File: src/rtl/polar_node_pe_if.sv
// Handshake and data bundle between the LLR memory read port, the polar PE and the write-back path.
// master drives input vectors and out_ready; slave is the PE.
interface polar_node_pe_if #(
  parameter int SIZE  = 8,
  parameter int LANES = 8,
  parameter int CNT_W = 16
);
  logic                    in_valid;
  logic                    in_ready;
  logic                    mode;
  logic [SIZE-2:0]         offset;
  logic [LANES*SIZE-1:0]   llr_a;
  logic [LANES*SIZE-1:0]   llr_b;
  logic [LANES-1:0]        beta;
  logic                    out_valid;
  logic                    out_ready;
  logic [LANES*SIZE-1:0]   llr_out;
  logic                    out_mode;
  logic [CNT_W-1:0]        vec_count;

  modport master (
    output in_valid, mode, offset, llr_a, llr_b, beta, out_ready,
    input  in_ready, out_valid, llr_out, out_mode, vec_count
  );

  modport slave (
    input  in_valid, mode, offset, llr_a, llr_b, beta, out_ready,
    output in_ready, out_valid, llr_out, out_mode, vec_count
  );
endinterface

File: src/rtl/polar_node_pe.sv
// Two-stage multi-lane polar PE: f-node (offset min-sum) or g-node (partial-sum add), symmetric-saturated.
// Result is valid the cycle after S1 is loaded; in_ready = stage free, no skid buffer, so at most two vectors in flight.
module polar_node_pe #(
  parameter int SIZE  = 8,
  parameter int LANES = 8,
  parameter int CNT_W = 16
) (
  input  logic             clk,
  input  logic             rst_n,
  polar_node_pe_if.slave   pe
);

  localparam logic signed [SIZE-1:0] L_MAX = {1'b0, {(SIZE-1){1'b1}}};
  localparam logic signed [SIZE-1:0] L_MIN = {1'b1, {(SIZE-2){1'b0}}, 1'b1};
  localparam logic signed [SIZE-1:0] L_NEG = {1'b1, {(SIZE-1){1'b0}}};
  localparam logic signed [SIZE:0]   G_MAX = {2'b00, {(SIZE-1){1'b1}}};
  localparam logic signed [SIZE:0]   G_MIN = {2'b11, {(SIZE-2){1'b0}}, 1'b1};
  localparam logic [SIZE-2:0]        ONE   = {{(SIZE-2){1'b0}}, 1'b1};

  // -2^(SIZE-1) has no positive counterpart, so fold it onto MIN before anything else
  function automatic logic signed [SIZE-1:0] clamp(input logic signed [SIZE-1:0] x);
    return (x == L_NEG) ? L_MIN : x;
  endfunction

  logic adv1, adv2;
  logic s1_valid, s2_valid;

  // S1 combinational front end
  logic signed [SIZE-1:0] c_a     [LANES];
  logic signed [SIZE-1:0] c_b     [LANES];
  logic [SIZE-2:0]        c_abs_a [LANES];
  logic [SIZE-2:0]        c_abs_b [LANES];
  logic [LANES-1:0]       c_sgn;
  logic signed [SIZE:0]   c_gsum  [LANES];

  always_comb begin
    c_sgn = '0;
    for (int i = 0; i < LANES; i++) begin
      c_a[i]     = clamp(pe.llr_a[i*SIZE +: SIZE]);
      c_b[i]     = clamp(pe.llr_b[i*SIZE +: SIZE]);
      c_abs_a[i] = c_a[i][SIZE-1] ? (~c_a[i][SIZE-2:0] + ONE) : c_a[i][SIZE-2:0];
      c_abs_b[i] = c_b[i][SIZE-1] ? (~c_b[i][SIZE-2:0] + ONE) : c_b[i][SIZE-2:0];
      c_sgn[i]   = c_a[i][SIZE-1] ^ c_b[i][SIZE-1];
      c_gsum[i]  = {c_b[i][SIZE-1], c_b[i]} +
                   (pe.beta[i] ? -{c_a[i][SIZE-1], c_a[i]} : {c_a[i][SIZE-1], c_a[i]});
    end
  end

  // S1 registers
  logic                   s1_mode;
  logic [SIZE-2:0]        s1_off;
  logic [SIZE-2:0]        s1_abs_a [LANES];
  logic [SIZE-2:0]        s1_abs_b [LANES];
  logic [LANES-1:0]       s1_sgn;
  logic signed [SIZE:0]   s1_gsum  [LANES];

  assign adv2 = !s2_valid || pe.out_ready;
  assign adv1 = !s1_valid || adv2;

  always_ff @(posedge clk or negedge rst_n) begin
    if (!rst_n) begin
      s1_valid <= 1'b0;
      s1_mode  <= 1'b0;
      s1_off   <= '0;
      s1_sgn   <= '0;
      for (int i = 0; i < LANES; i++) begin
        s1_abs_a[i] <= '0;
        s1_abs_b[i] <= '0;
        s1_gsum[i]  <= '0;
      end
    end else begin
      if (adv1) s1_valid <= pe.in_valid;
      if (adv1 && pe.in_valid) begin
        s1_mode <= pe.mode;
        s1_off  <= pe.offset;
        s1_sgn  <= c_sgn;
        for (int i = 0; i < LANES; i++) begin
          s1_abs_a[i] <= c_abs_a[i];
          s1_abs_b[i] <= c_abs_b[i];
          s1_gsum[i]  <= c_gsum[i];
        end
      end
    end
  end

  // S2 combinational back end: offset, sign and saturation
  logic [SIZE-2:0]       c_min [LANES];
  logic [SIZE-2:0]       c_mag [LANES];
  logic [LANES*SIZE-1:0] c_out;

  always_comb begin
    c_out = '0;
    for (int i = 0; i < LANES; i++) begin
      c_min[i] = (s1_abs_a[i] < s1_abs_b[i]) ? s1_abs_a[i] : s1_abs_b[i];
      c_mag[i] = (c_min[i] > s1_off) ? (c_min[i] - s1_off) : '0;
      if (s1_mode) begin
        if (s1_gsum[i] > G_MAX)      c_out[i*SIZE +: SIZE] = L_MAX;
        else if (s1_gsum[i] < G_MIN) c_out[i*SIZE +: SIZE] = L_MIN;
        else                         c_out[i*SIZE +: SIZE] = s1_gsum[i][SIZE-1:0];
      end else begin
        // a zero magnitude negates to zero, so the result is never a negative zero
        c_out[i*SIZE +: SIZE] = s1_sgn[i] ? -{1'b0, c_mag[i]} : {1'b0, c_mag[i]};
      end
    end
  end

  // S2 registers and delivered-vector counter
  logic [LANES*SIZE-1:0] s2_llr;
  logic                  s2_mode;
  logic [CNT_W-1:0]      cnt;

  always_ff @(posedge clk or negedge rst_n) begin
    if (!rst_n) begin
      s2_valid <= 1'b0;
      s2_llr   <= '0;
      s2_mode  <= 1'b0;
      cnt      <= '0;
    end else begin
      if (adv2) s2_valid <= s1_valid;
      if (adv2 && s1_valid) begin
        s2_llr  <= c_out;
        s2_mode <= s1_mode;
      end
      if (s2_valid && pe.out_ready) cnt <= cnt + CNT_W'(1);
    end
  end

  assign pe.in_ready  = adv1;
  assign pe.out_valid = s2_valid;
  assign pe.llr_out   = s2_llr;
  assign pe.out_mode  = s2_mode;
  assign pe.vec_count = cnt;

endmodule

File: src/flat_wrapper.sv
// flat-port wrapper written by rule: the top's interface ports become plain ports
module polar_node_pe_flat 
#(
  parameter int SIZE  = 8,
  parameter int LANES = 8,
  parameter int CNT_W = 16
)
  (clk, rst_n, pe_in_valid, pe_mode, pe_offset, pe_llr_a, pe_llr_b, pe_beta, pe_out_ready, pe_in_ready, pe_out_valid, pe_llr_out, pe_out_mode, pe_vec_count);
  polar_node_pe_if #(.SIZE(SIZE), .LANES(LANES), .CNT_W(CNT_W)) pe_i ();
  input  logic clk;
  input  logic rst_n;
  input wire logic [$bits(pe_i.in_valid)-1:0] pe_in_valid;
  input wire logic [$bits(pe_i.mode)-1:0] pe_mode;
  input wire logic [$bits(pe_i.offset)-1:0] pe_offset;
  input wire logic [$bits(pe_i.llr_a)-1:0] pe_llr_a;
  input wire logic [$bits(pe_i.llr_b)-1:0] pe_llr_b;
  input wire logic [$bits(pe_i.beta)-1:0] pe_beta;
  input wire logic [$bits(pe_i.out_ready)-1:0] pe_out_ready;
  output wire logic [$bits(pe_i.in_ready)-1:0] pe_in_ready;
  output wire logic [$bits(pe_i.out_valid)-1:0] pe_out_valid;
  output wire logic [$bits(pe_i.llr_out)-1:0] pe_llr_out;
  output wire logic [$bits(pe_i.out_mode)-1:0] pe_out_mode;
  output wire logic [$bits(pe_i.vec_count)-1:0] pe_vec_count;
  assign pe_i.in_valid = pe_in_valid;
  assign pe_i.mode = pe_mode;
  assign pe_i.offset = pe_offset;
  assign pe_i.llr_a = pe_llr_a;
  assign pe_i.llr_b = pe_llr_b;
  assign pe_i.beta = pe_beta;
  assign pe_i.out_ready = pe_out_ready;
  assign pe_in_ready = pe_i.in_ready;
  assign pe_out_valid = pe_i.out_valid;
  assign pe_llr_out = pe_i.llr_out;
  assign pe_out_mode = pe_i.out_mode;
  assign pe_vec_count = pe_i.vec_count;
  polar_node_pe #(.SIZE(SIZE), .LANES(LANES), .CNT_W(CNT_W)) u_core (.clk(clk), .rst_n(rst_n), .pe(pe_i));
endmodule
File: config.mk
export PLATFORM = ihp-sg13g2
export DESIGN_NAME = polar_node_pe_flat
export DESIGN_NICKNAME = d
export VERILOG_FILES = /design/src/rtl/polar_node_pe_if.sv /design/src/rtl/polar_node_pe.sv /design/src/flat_wrapper.sv
export SDC_FILE = /design/constraint.sdc
export NUM_CORES = 1
export LEC_CHECK = 0
export ABC_AREA = 1
export BUFFER_PORTS_ARGS = -buffer_cell sg13g2_buf_2
export CAP_MARGIN = 20
export CORE_AREA = 18 18 352 355
export DETAILED_ROUTE_END_ITERATION = 10
export DIE_AREA = 0 0 370 373
export PLACE_DENSITY = 0.6
export RECOVER_POWER = 50
export SLEW_MARGIN = 10
export SYNTH_ARGS = -nofsm -noshare
export SYNTH_HDL_FRONTEND = slang
export SYNTH_SLANG_ARGS = --single-unit
File: constraint.sdc
create_clock -name clk -period 2 [get_ports clk]
set_input_delay 0.2 -clock clk [delete_from_list [all_inputs] [get_ports clk]]
set_output_delay 0.2 -clock clk [all_outputs]
set_load 0.01 [all_outputs]
=== After elaboration in Yosys (flattened, before gate mapping) ===
Index checks and enable logic that the tools add are counted.

* Input bits: 148
* Register bits: 283

* Reductions and logical operators: 7
* Add/sub/neg operators: 49
* Bitwise operators: 24
* Muxes and demuxes: 88
* Magnitude comparators: 32
* Equality and inequality tests: 16

{| class="wikitable"
|+ Operators with widths
! cell !! number
|-
| $mux W8 || 48
|-
| $mux W7 || 32
|-
| $eq A8 B8 Y1 const B || 16
|-
| $add A7 B1 Y7 const B || 16
|-
| $not A7 Y7 || 16
|-
| $add A9 B9 Y9 || 8
|-
| $gt A9 B8 Y1 const B || 8
|-
| $lt A9 B8 Y1 const B || 8
|-
| $mux W9 || 8
|-
| $neg A9 Y9 || 8
|-
| $neg A7 Y8 || 8
|-
| $gt A7 B7 Y1 || 8
|-
| $lt A7 B7 Y1 || 8
|-
| $sub A7 B7 Y7 || 8
|-
| $add A16 B1 Y16 const B || 1
|-
| $xor A1 B1 Y1 || 8
|-
| $logic_and A1 B1 Y1 || 3
|-
| $logic_not A1 Y1 || 2
|-
| $logic_or A1 B1 Y1 || 2
|}

=== Depth between registers and ports, before layout ===
Gate-level depths: netlist of the first run.

* Depth after elaboration: 7
* Mapped depth: 29
* Depth with buffers taken out: 28

=== Worst setup path before layout of the first run ===
No wires, ideal clock.

* Path type: flip-flop to flip-flop
* Start: register u_core.s1_abs_a[44] (netlist bit)
* End: register u_core.s2_llr[14], in the netlist u_core.pe.llr_out[14]
* Path slack: 24 ps
* Arrival time: 1855 ps
* Stages on the path, launching flop included: 26
* Clock period less this slack: 1976 ps
* Cells stage by stage: dfrbpq_1 > a22oi_1 > nand2_2 > nand2_2 > nand2_2 > nand2_2 > nand2_2 > nand2_2 > buf_8 > o21ai_1 > xnor2_1 > nor2_2 > nor2_2 > nand2_2 > nand3_1 > nand2_2 > nand2_2 > nand2_2 > a21oi_2 > nor2_2 > o21ai_1 > buf_8 > nand2_2 > nand2b_2 > nand3_1 > a21oi_2

* Word-level cells in the longest chain between the ends: 7

{| class="wikitable"
|+ Ends and longest elaborated chain
! item !! line !! RTL
|-
| from (decl) || polar_node_pe.sv:52 || <nowiki>logic [SIZE-2:0] s1_abs_a [LANES];</nowiki>
|-
| from (signal, indexed assignment) || polar_node_pe.sv:78 || <nowiki>s1_abs_a[i] <= c_abs_a[i];</nowiki>
|-
| $lt A7 B7 Y1 || polar_node_pe.sv:94 || <nowiki>c_min[i] = (s1_abs_a[i] < s1_abs_b[i]) ? s1_abs_a[i] : s1_abs_b[i];</nowiki>
|-
| $mux W7 (*) || polar_node_pe.sv:94 ||
|-
| $sub A7 B7 Y7 or $gt A7 B7 Y1 (tied branches) || polar_node_pe.sv:95 || <nowiki>c_mag[i] = (c_min[i] > s1_off) ? (c_min[i] - s1_off) : '0;</nowiki>
|-
| $mux W7 (*) || polar_node_pe.sv:95 ||
|-
| $neg A7 Y8 || polar_node_pe.sv:102 || <nowiki>c_out[i*SIZE +: SIZE] = s1_sgn[i] ? -{1'b0, c_mag[i]} : {1'b0, c_mag[i]};</nowiki>
|-
| $mux W8 (*) || polar_node_pe.sv:102 ||
|-
| $mux W8 (*) || polar_node_pe.sv:96 || <nowiki>if (s1_mode) begin</nowiki>
|-
| to (signal assigned) || polar_node_pe.sv:121 || <nowiki>s2_llr <= c_out;</nowiki>
|-
| to (decl) || polar_node_pe.sv:108 || <nowiki>logic [LANES*SIZE-1:0] s2_llr;</nowiki>
|}

Mark *: on every way between the ends. The rest lies on a longest branch, timed or not.
A chain may end at the register's enable or synchronous reset.

=== Worst setup path after layout of the first run ===
* Start: register u_core.s1_abs_b[35] (netlist bit)
* End: register u_core.s2_llr[22], in the netlist u_core.pe.llr_out[22]

* Word-level cells in the longest chain between the ends: 7

{| class="wikitable"
|+ Ends and longest elaborated chain
! item !! line !! RTL
|-
| from (decl) || polar_node_pe.sv:53 || <nowiki>logic [SIZE-2:0] s1_abs_b [LANES];</nowiki>
|-
| from (signal, indexed assignment) || polar_node_pe.sv:79 || <nowiki>s1_abs_b[i] <= c_abs_b[i];</nowiki>
|-
| $lt A7 B7 Y1 || polar_node_pe.sv:94 ||
|-
| $mux W7 (*) || polar_node_pe.sv:94 ||
|-
| $sub A7 B7 Y7 or $gt A7 B7 Y1 (tied branches) || polar_node_pe.sv:95 ||
|-
| $mux W7 (*) || polar_node_pe.sv:95 ||
|-
| $neg A7 Y8 || polar_node_pe.sv:102 ||
|-
| $mux W8 (*) || polar_node_pe.sv:102 ||
|-
| $mux W8 (*) || polar_node_pe.sv:96 ||
|}

Marks and branches as above.

==> results.cfg, run 1 <==
[status]
outcome = finished, violations left
violations = negative setup slack

[route]
wl_metal4_um = 1590
wl_metal3_um = 45200
wire_per_inst_um = 25.1
drt_wl_total_um = 92500
wl_metal2_um = 45700
vias = 20700
vias_per_cell = 5.63
drcViolationCount = 0
first_iter_violations = 929
drt_first_pass_iters = 5
ant_nets = 0

[sta]
period_share_pct = 104
slew-limit-headroom_pct = 86.3
whs_ns = 0.103
setup_viol = 28
finClkSkew_ns = 0.00797
rsz0062_at_grt = yes
fmax_ghz = 0.480
fin_ws_ns = -0.0851
hold_viol = 0
fanout_violations = 0
fin_setup_tns_ns = -1.06
layout_min_cycle_time_ns = 2.09
tightest_slew_ns = 0.344
finalMaxSlewViolations = 0

[die]
initial_core_util_pct = 34.8
fp.dieH_um = 373
floorplan.tapcells = 0
die_w_um = 370
num_rows = 88
core_area_um2 = 111000
dieArea_um2 = 138000
io_pins = 231

[global_route]
grt_pass1_wl_um = 139000
track_usage_pct = 8.58
use_metal2_pct = 19.1
grt_pass1_vias = 21000
antenna_found_initial = 2
grt-ovfl-total = 0
grt_max_degree = 9
use_metal3_pct = 15.5
grt_use_metal4_pct = 0
top_usage_layer = Metal2

[setup_path]
cp_data_arrival_time_ns = 2.24
required_ns = 2.15
start_kind = flip-flop
crit_type = flip-flop to flip-flop
crit_fanout = 8
cp-end-kind = flip-flop

[pwr]
irDropWorstVdd_uv = 11200
power_density_nw_per_um2 = 522
power_mw = 24.1
leakagePower_nw = 4270

[logic_synthesis]
synth-compound-area-share_pct = 17.6
synth-seq-cells = 283
synth_comb_area_leader = simple AND/OR/NAND/NOR gates
syn_area_um2 = 38600
synthFlopType = dfrbpq_1
synth_area_leaders = dfrbpq_1 36%, xnor2_1 8.3%, a21oi_1 8.1%, nand2_1 7.3%, nor2_1 5.6%
syn_area_per_cell_um2 = 12.9
synth_simple_gate_area_share_pct = 25.1
synth_most_common_cell = nand2_1
netlist.area_leader.share_pct = 35.9
ys_warn_count = 1
ys_seq_area_share_pct = 35.9
yosys.area.top_type = dfrbpq_1
yosys-top-cells-count = 386 x nand2_1, 346 x a21oi_1, 338 x inv_1
syn-instance-count = 2985
synthXorXnorAreaFrac_pct = 9.85
synthMuxAreaShare_pct = 0.634
synth_cell_types = 38
synthesis.nets = 3133

[cts]
cts_tree = built
htreeDepth = 3
clock_path_buffers = 3
cts-hold-fix-buffers = 0
root_buffer = buf_16
clock-sinks = 283
insertion_delay_ns = 0.28
clkSlewWorstSetupHoldPaths_ns = 0.03
cts_buffers = 45

[cells_and_area]
drive_gt1_share_pct = 17.5
diodes = 0
design_area_um2 = 46100
area_growth_pct = 19.4
fillers = 7180
fin_nets = 3826

[job]
maxCapViolations = 0

[placed_design]
gp_congestion = 0.515
dpl_cell_area_um2 = 42600
portBuffers = 230
dp_hpwl_um = 75900

[hold_path]
hp-class = input port to flip-flop
-- routing by layer --
metal / share of wire, % / up-vias
Metal2: 49 / 9188
Metal3: 49 / 248
Metal4: 1.7 / 4
Metal1: - / 11300
Metal5: 0.030 / -
-- through the flow --
stage	worst slack [ns]	instances	utilization (%)
2_1_floorplan	0.0237	2985	-
3_3_place_gp	-0.103	3528	38.4
3_5_place_dp	-0.149	3528	38.4
4_1_cts	-0.0439	3639	40.9
5_1_grt	-0.286	3681	41.6
6_report	-0.0851	3681	41.6
-- state kept, by name (all words and copies together) (netlist names) --
register / count
u_core.s1_mode: 1
u_core.s1_sgn: 8
u_core.s1_gsum: 72
u_core.pe.out_valid: 1
u_core.s1_off: 7
u_core.pe.vec_count: 16
u_core.s1_abs_b: 56
u_core.s1_valid: 1
u_core.s1_abs_a: 56
u_core.pe.out_mode: 1
u_core.pe.llr_out: 64
-- placed cells by master, fill, tap and decap left out, types with 6 or more instances in the layout --
cell,count
buf_2,239
nand4_1,15
nor2_2,45
buf_8,11
inv_2,36
nand2b_1,81
buf_1,591
nor3_1,24
nand3_1,133
inv_4,9
nor2_1,277
mux2_1,8
inv_1,322
a22oi_1,124
dfrbpq_1,252
nor4_1,23
xnor2_1,222
nor2b_1,17
a21oi_1,333
nand2_2,136
and2_1,9
nor2b_2,14
nand2b_2,11
o21ai_1,189
xor2_1,40
nand2_1,338
nand3b_1,21
dfrbpq_2,31
buf_16,50
a21o_1,15
nor4_2,6
a21oi_2,39
-- power by group --
part           total [mW]  switching, mW  internal (mW)
combinational        8.53           4.87           3.66
sequential           10.1          0.687           9.44
clock                5.43           1.80           3.63
-- cell families after synthesis --
logic type / count (synthesis)
XOR/XNOR: 262
buffers and inverters: 569
AO/OA/AOI/OAI: 702
AND/OR/NAND/NOR: 1156
multiplexers: 13
flip-flops: 283
-- area by class of cell --
cell class                      count  area (um2)  area share [%]
Multi-Input combinational cell   2133       21000            45.5
Sequential cell                   283       13900            30.2
Timing Repair Buffer              844        6760            14.7
Clock buffer                       50        2270            4.92
Inverter                          371        2180            4.74
-- worst max-delay path, cell delays in order, from the launching register on --
cell and delay, ns:
dfrbpq_2 0.18, nor2b_1 0.08, o21ai_1 0.10, nand2_1 0.08
nand2_2 0.04, nand2_2 0.05, nand2_2 0.04, nand2_2 0.10
buf_1 0.10, o21ai_1 0.14, nand2b_1 0.11, nand2_1 0.11
nor3_2 0.11, a22oi_1 0.09, nand2_2 0.06, nand2b_2 0.08
nand3_1 0.07, nand2_2 0.08, nor2_2 0.09, nand2_2 0.05
nand2b_1 0.04, nand3_1 0.10, a21oi_2 0.07
-- path summary, 6_finish.rpt --
kind | slack (ns) | cells past startpoint | endpoint | startpoint
worst max-delay path | -0.09 | 22 | u_core.pe.llr_out[22]$_DFFE_PN0P_ | u_core.s1_abs_b[35]$_DFFE_PN0P_
worst max register to register | -0.09 | 22 | u_core.pe.llr_out[22]$_DFFE_PN0P_ | u_core.s1_abs_b[35]$_DFFE_PN0P_
min in group asynchronous | 0.23 | 1 | u_core.pe.llr_out[29]$_DFFE_PN0P_ | rst_n
max in group asynchronous | 0.92 | 4 | u_core.s1_gsum[67]$_DFFE_PN0P_ | rst_n
worst min register to register | 0.27 | 1 | u_core.pe.vec_count[15]$_DFFE_PN0P_ | u_core.pe.vec_count[15]$_DFFE_PN0P_
worst min-delay path | 0.10 | 3 | u_core.s1_off[0]$_DFFE_PN0P_ | pe_offset[0]
-- repair_timing --
item                                    in CTS  in global routing
endpoints found under the setup margin      33                 64
setup buffers                               61                 51
pin swaps                                   43                101
endpoints found under the hold margin        0                  0
resized for setup                           48                134
No activity file was read; power rests on OpenSTA's default activity.
==> run 2, diff against run 1 <==
- CORE_AREA: 18 18 352 355 -> 18 18 300 416
- DIE_AREA: 0 0 370 373 -> 0 0 318 434
- SKIP_LAST_GASP: default -> 1
==> results.cfg, run 2 (synthesis gave the netlist of run 1 again) <==
[status]
outcome = finished, violations left
violations = negative setup slack

[cts]
cts_tree = built
htreeDepth = 3
cts_buffers = 45
cts-hold-fix-buffers = 0
root_buffer = buf_16
clock-sinks = 283
insertion_delay_ns = 0.28
clkSlewWorstSetupHoldPaths_ns = 0.03
clock_path_buffers = 3

[die]
dieArea_um2 = 138000
io_pins = 231
die_w_um = 318
fp.dieH_um = 434
floorplan.tapcells = 0
initial_core_util_pct = 34.5
core_area_um2 = 112000
num_rows = 105

[placed_design]
dp_hpwl_um = 76200
gp_congestion = 0.505
portBuffers = 230
place_inst = 3562

[hold_path]
min_path_cells = 3
hp-class = input port to flip-flop

[cells_and_area]
utilization_pct = 41.4
diodes = 0
regArea_um2 = 13900
fillers = 7303
fin_nets = 3849
layout_common_cells = 605 x buf_1, 338 x nand2_1, 333 x a21oi_1
largest_reg_flops = 72
drive_gt1_share_pct = 17.5
multi_input_area_um2 = 21000
stdcell_count = 3704
area_growth_pct = 19.9
layout_commonest_cell = buf_1
regMostFlops = u_core.s1_gsum

[route]
first_iter_violations = 952
wl_metal2_um = 51200
ant_nets = 0
wire_per_inst_um = 25.2
vias = 21000
drt_wl_total_um = 93200
drt_first_pass_iters = 5
wl_metal4_um = 2950
vias_per_cell = 5.68
wl_metal3_um = 39100
drcViolationCount = 0

[setup_path]
required_ns = 2.16
cp-startpoint = u_core.s1_abs_a[51]$_DFFE_PN0P_
cp_data_arrival_time_ns = 2.23
start_kind = flip-flop
crit_fanout = 8
rrSetupSlack_ns = -0.07
worstRegToRegCells = 22
cp-end-kind = flip-flop
crit_type = flip-flop to flip-flop
crit_end = u_core.pe.llr_out[6]$_DFFE_PN0P_
worstReg2RegEnd = u_core.pe.llr_out[6]$_DFFE_PN0P_
r2r-start = u_core.s1_abs_a[51]$_DFFE_PN0P_

[pwr]
leakagePower_nw = 4300
irDropWorstVdd_uv = 14800
power_mw = 24.2
power_density_nw_per_um2 = 522

[job]
maxCapViolations = 0

[global_route]
antenna_found_initial = 0
grt_pass1_wl_um = 139000
grt-ovfl-total = 0
grt_max_degree = 9
grt_pass1_vias = 20400
track_usage_pct = 8.60

[sta]
fin_ws_ns = -0.0701
setup_viol = 22
fmax_ghz = 0.483
finalMaxSlewViolations = 0
slew-limit-headroom_pct = 86.6
rsz0062_at_grt = yes
finClkSkew_ns = 0.00600
hold_viol = 0
period_share_pct = 104
layout_min_cycle_time_ns = 2.07
fanout_violations = 0
tightest_slew_ns = 0.336
run 2: cell types whose count changed in the layout (fill, tap and decap cells not counted), moves of 3 or more:
cell	change
dfrbpq_1	+6
dfrbpq_2	-6
nor4_1	+3
nor2_1	-5
buf_1	+14
buf_8	+3
nor4_2	-3
buf_2	+6
nor2_2	+5
run 2: how the worst min path moves through the flow:
stage | from | to | slack, ns
final | pe_offset[0] | u_core.s1_off[0]$_DFFE_PN0P_ | 0.11
after detailed placement | u_core.pe.vec_count[15]$_DFFE_PN0P_ | u_core.pe.vec_count[15]$_DFFE_PN0P_ | 0.27
after CTS | pe_offset[0] | u_core.s1_off[0]$_DFFE_PN0P_ | 0.06
after global placement | u_core.pe.vec_count[15]$_DFFE_PN0P_ | u_core.pe.vec_count[15]$_DFFE_PN0P_ | 0.27
after floorplan | u_core.s1_abs_b[28]$_DFFE_PN0P_ | u_core.s1_abs_b[28]$_DFFE_PN0P_ | 0.28
after global routing | pe_offset[0] | u_core.s1_off[0]$_DFFE_PN0P_ | 0.06
run 2: final cells by class:
cell class              count  area share, %
clock buffers              50           4.90
inverters                 371           4.71
multi-input cells        2133           45.3
flip-flops and latches    283           30.0
repair buffers            867           15.1
run 2: where the power goes:
part           internal [mW]  switching [mW]
clock network           3.63            1.81
logic                   3.73            4.87
registers               9.43           0.713
run 2: worst max-delay path, stage by stage (launching register included):
cell	delay, ns
dfrbpq_1	0.18
inv_2	0.04
o21ai_1	0.10
o21ai_1	0.08
nand2_1	0.04
nand2_1	0.06
nand2_2	0.03
o21ai_1	0.08
buf_2	0.14
nand2_2	0.04
o21ai_1	0.06
nand2_1	0.07
buf_1	0.08
nor2b_2	0.12
inv_2	0.04
o21ai_1	0.13
nand2b_2	0.07
a21o_1	0.14
o21ai_1	0.14
a21oi_1	0.10
nand2_1	0.05
nand3_1	0.09
a21oi_2	0.06
run 2: routing by layer:
metal | part of all wire (%) | global-route usage (%) | vias up
Metal5 | 0 | 0 | -
Metal4 | 3.2 | 0.0215 | 0
Metal3 | 42 | 13.1 | 408
Metal2 | 55 | 22.2 | 9280
Metal1 | - | - | 11300
run 2: metrics by stage:
stage	instance area [um2]	hold slack (ns)	setup TNS [ns]	worst slack (ns)
after floorplan	38600	0.278	0	0.0237
after global placement	42800	0.269	-0.323	-0.0820
after detailed placement	42800	0.275	-1.29	-0.111
after CTS	45500	0.0639	-0.0160	-0.0120
after global routing	46300	0.0593	-7.54	-0.259
final	46300	0.109	-0.636	-0.0701
run 2: what timing repair did:
item | 4_1_cts | 5_1_grt
gates resized for setup | 41 | 131
pin swaps | 32 | 104
endpoints found under the setup margin | 31 | 60
setup buffers | 46 | 59
==> run 3, diff against run 2 <==
- CORE_AREA: 18 18 300 416 -> 18 18 254 351
- DIE_AREA: 0 0 318 434 -> 0 0 272 369
- PLACE_DENSITY: 0.6 -> 0.78
==> results.cfg, run 3 (synthesis gave the netlist of run 1 again) <==
[hold_path]
hp-class = input port to flip-flop
hp-start = pe_offset[2]

[route]
vias_per_cell = 5.88
wire_per_inst_um = 24.0
drcViolationCount = 0
drt_first_pass_iters = 5
ant_nets = 0
vias = 21200
drt_wl_total_um = 86500
first_iter_violations = 1379

[sta]
finClkSkew_ns = 0.00836
whs_ns = 0.106
period_share_pct = 104
setup_viol = 26
tightest_slew_ns = 0.376
slew-limit-headroom_pct = 85.0
fmax_ghz = 0.479
fin_ws_ns = -0.0871
layout_min_cycle_time_ns = 2.09
rsz0062_at_grt = yes
fanout_violations = 0
hold_viol = 0
finalMaxSlewViolations = 0

[global_route]
grt-ovfl-total = 0
grt_pass1_vias = 20100
track_usage_pct = 10.9
antenna_found_initial = 0
grt_pass1_wl_um = 132000
grt_max_degree = 9

[cells_and_area]
layout_common_cells = 544 x buf_1, 344 x nand2_1, 330 x a21oi_1
design_area_um2 = 45600
regMostFlops = u_core.s1_gsum
stdcell_count = 3611
utilization_pct = 58.8
largest_reg_flops = 72
layout_commonest_cell = buf_1
fin_nets = 3756
drive_gt1_share_pct = 16.9
area_growth_pct = 18.0
diodes = 0

[setup_path]
cpLargestDelayFamily = simple AND/OR/NAND/NOR gates
crit_fanout = 8
cp-end-kind = flip-flop
critPathMaxStageDelay_ns = 0.20
r2r-start = u_core.s1_abs_b[50]$_DFFE_PN0P_
crit_top_cell = nand2_2
cp_slowest_cell = dfrbpq_2
crit_type = flip-flop to flip-flop
required_ns = 2.15
start_kind = flip-flop
cp_data_arrival_time_ns = 2.24
crit_chain = inv_2, nand2_2, o21ai_1, o21ai_1, nand2_1, nand2_2, nand2_2, o21ai_1, buf_8, nand2_2, o21ai_1, nand2_1, a21oi_2, nor2_2, nor2_2, nand2_2, nand2_2, a21oi_2, xor2_1, nand2_2, buf_1, o21ai_1, a21oi_2
cp-startpoint = u_core.s1_abs_b[50]$_DFFE_PN0P_
crit_buf_inv = 3

[die]
io_pins = 231
initial_core_util_pct = 49.8
fp.dieH_um = 369
die_w_um = 272
dieArea_um2 = 100000
core_area_um2 = 77500
num_rows = 87
floorplan.tapcells = 0

[pwr]
power_mw = 23.8
power_density_nw_per_um2 = 522
irDropWorstVdd_uv = 16100
leakagePower_nw = 2270

[status]
violations = negative setup slack
outcome = finished, violations left

[cts]
cts_buffers = 45
clkSlewWorstSetupHoldPaths_ns = 0.03
clock-sinks = 283
htreeDepth = 3
insertion_delay_ns = 0.27
clock_path_buffers = 3
root_buffer = buf_16
cts_tree = built
cts-hold-fix-buffers = 0

[placed_design]
gp_congestion = 0.505
dp_hpwl_um = 68800
portBuffers = 230
place_inst = 3460
dpl_cell_area_um2 = 42100

[job]
maxCapViolations = 0
-- run 3: worst paths after layout --
path                       slack (ns)  depth (start not counted)                                 end
min reg2reg                      0.29                          1  u_core.pe.vec_count[7]$_DFFE_PN0P_
max in group asynchronous        0.85                          4      u_core.s1_gsum[41]$_DFFE_PN0P_
max                             -0.09                         23    u_core.pe.llr_out[5]$_DFFE_PN0P_
min in group asynchronous        0.44                          2      u_core.s1_abs_a[0]$_DFFE_PN0P_
min                              0.11                          3        u_core.s1_off[2]$_DFFE_PN0P_
max reg2reg                     -0.09                         23    u_core.pe.llr_out[5]$_DFFE_PN0P_
-- run 3: metal layers --
layer	wire [um]	global-route usage (%)
Metal5	76	0
Metal3	35200	16.3
Metal2	46700	28.2
Metal4	4530	0.280
-- run 3: area by class of cell --
type	instances	area, um2
repair buffers	774	6230
multi-input cells	2133	21000
inverters	371	2180
clock buffers	50	2270
flip-flops and latches	283	13900
fillers	4316	31900
-- run 3: tightest hold or removal path, delay by kind of cell --
kind            cells  cell delay, ns
buf+inv             1            0.06
simple gates        1            0.06
compound gates      1            0.03
-- run 3: power breakdown --
part	internal (mW)	switching (mW)
registers	9.43	0.722
clock network	3.63	1.76
logic	3.47	4.76
-- run 3: repair_timing --
item	CTS	global route
gates resized for setup	43	116
setup buffers	43	62
cloned	0	0
setup endpoints to repair	24	61
pin swaps	44	63
hold endpoints to repair	0	0
-- run 3: through the flow --
step / setup WS, ns / TNS [ns]
after detailed placement: -0.108 / -0.842
after floorplan: 0.0237 / 0
after global routing: -0.286 / -9.13
final: -0.0871 / -1.39
after CTS: -0.0233 / -0.0646
after global placement: -0.0370 / -0.0421
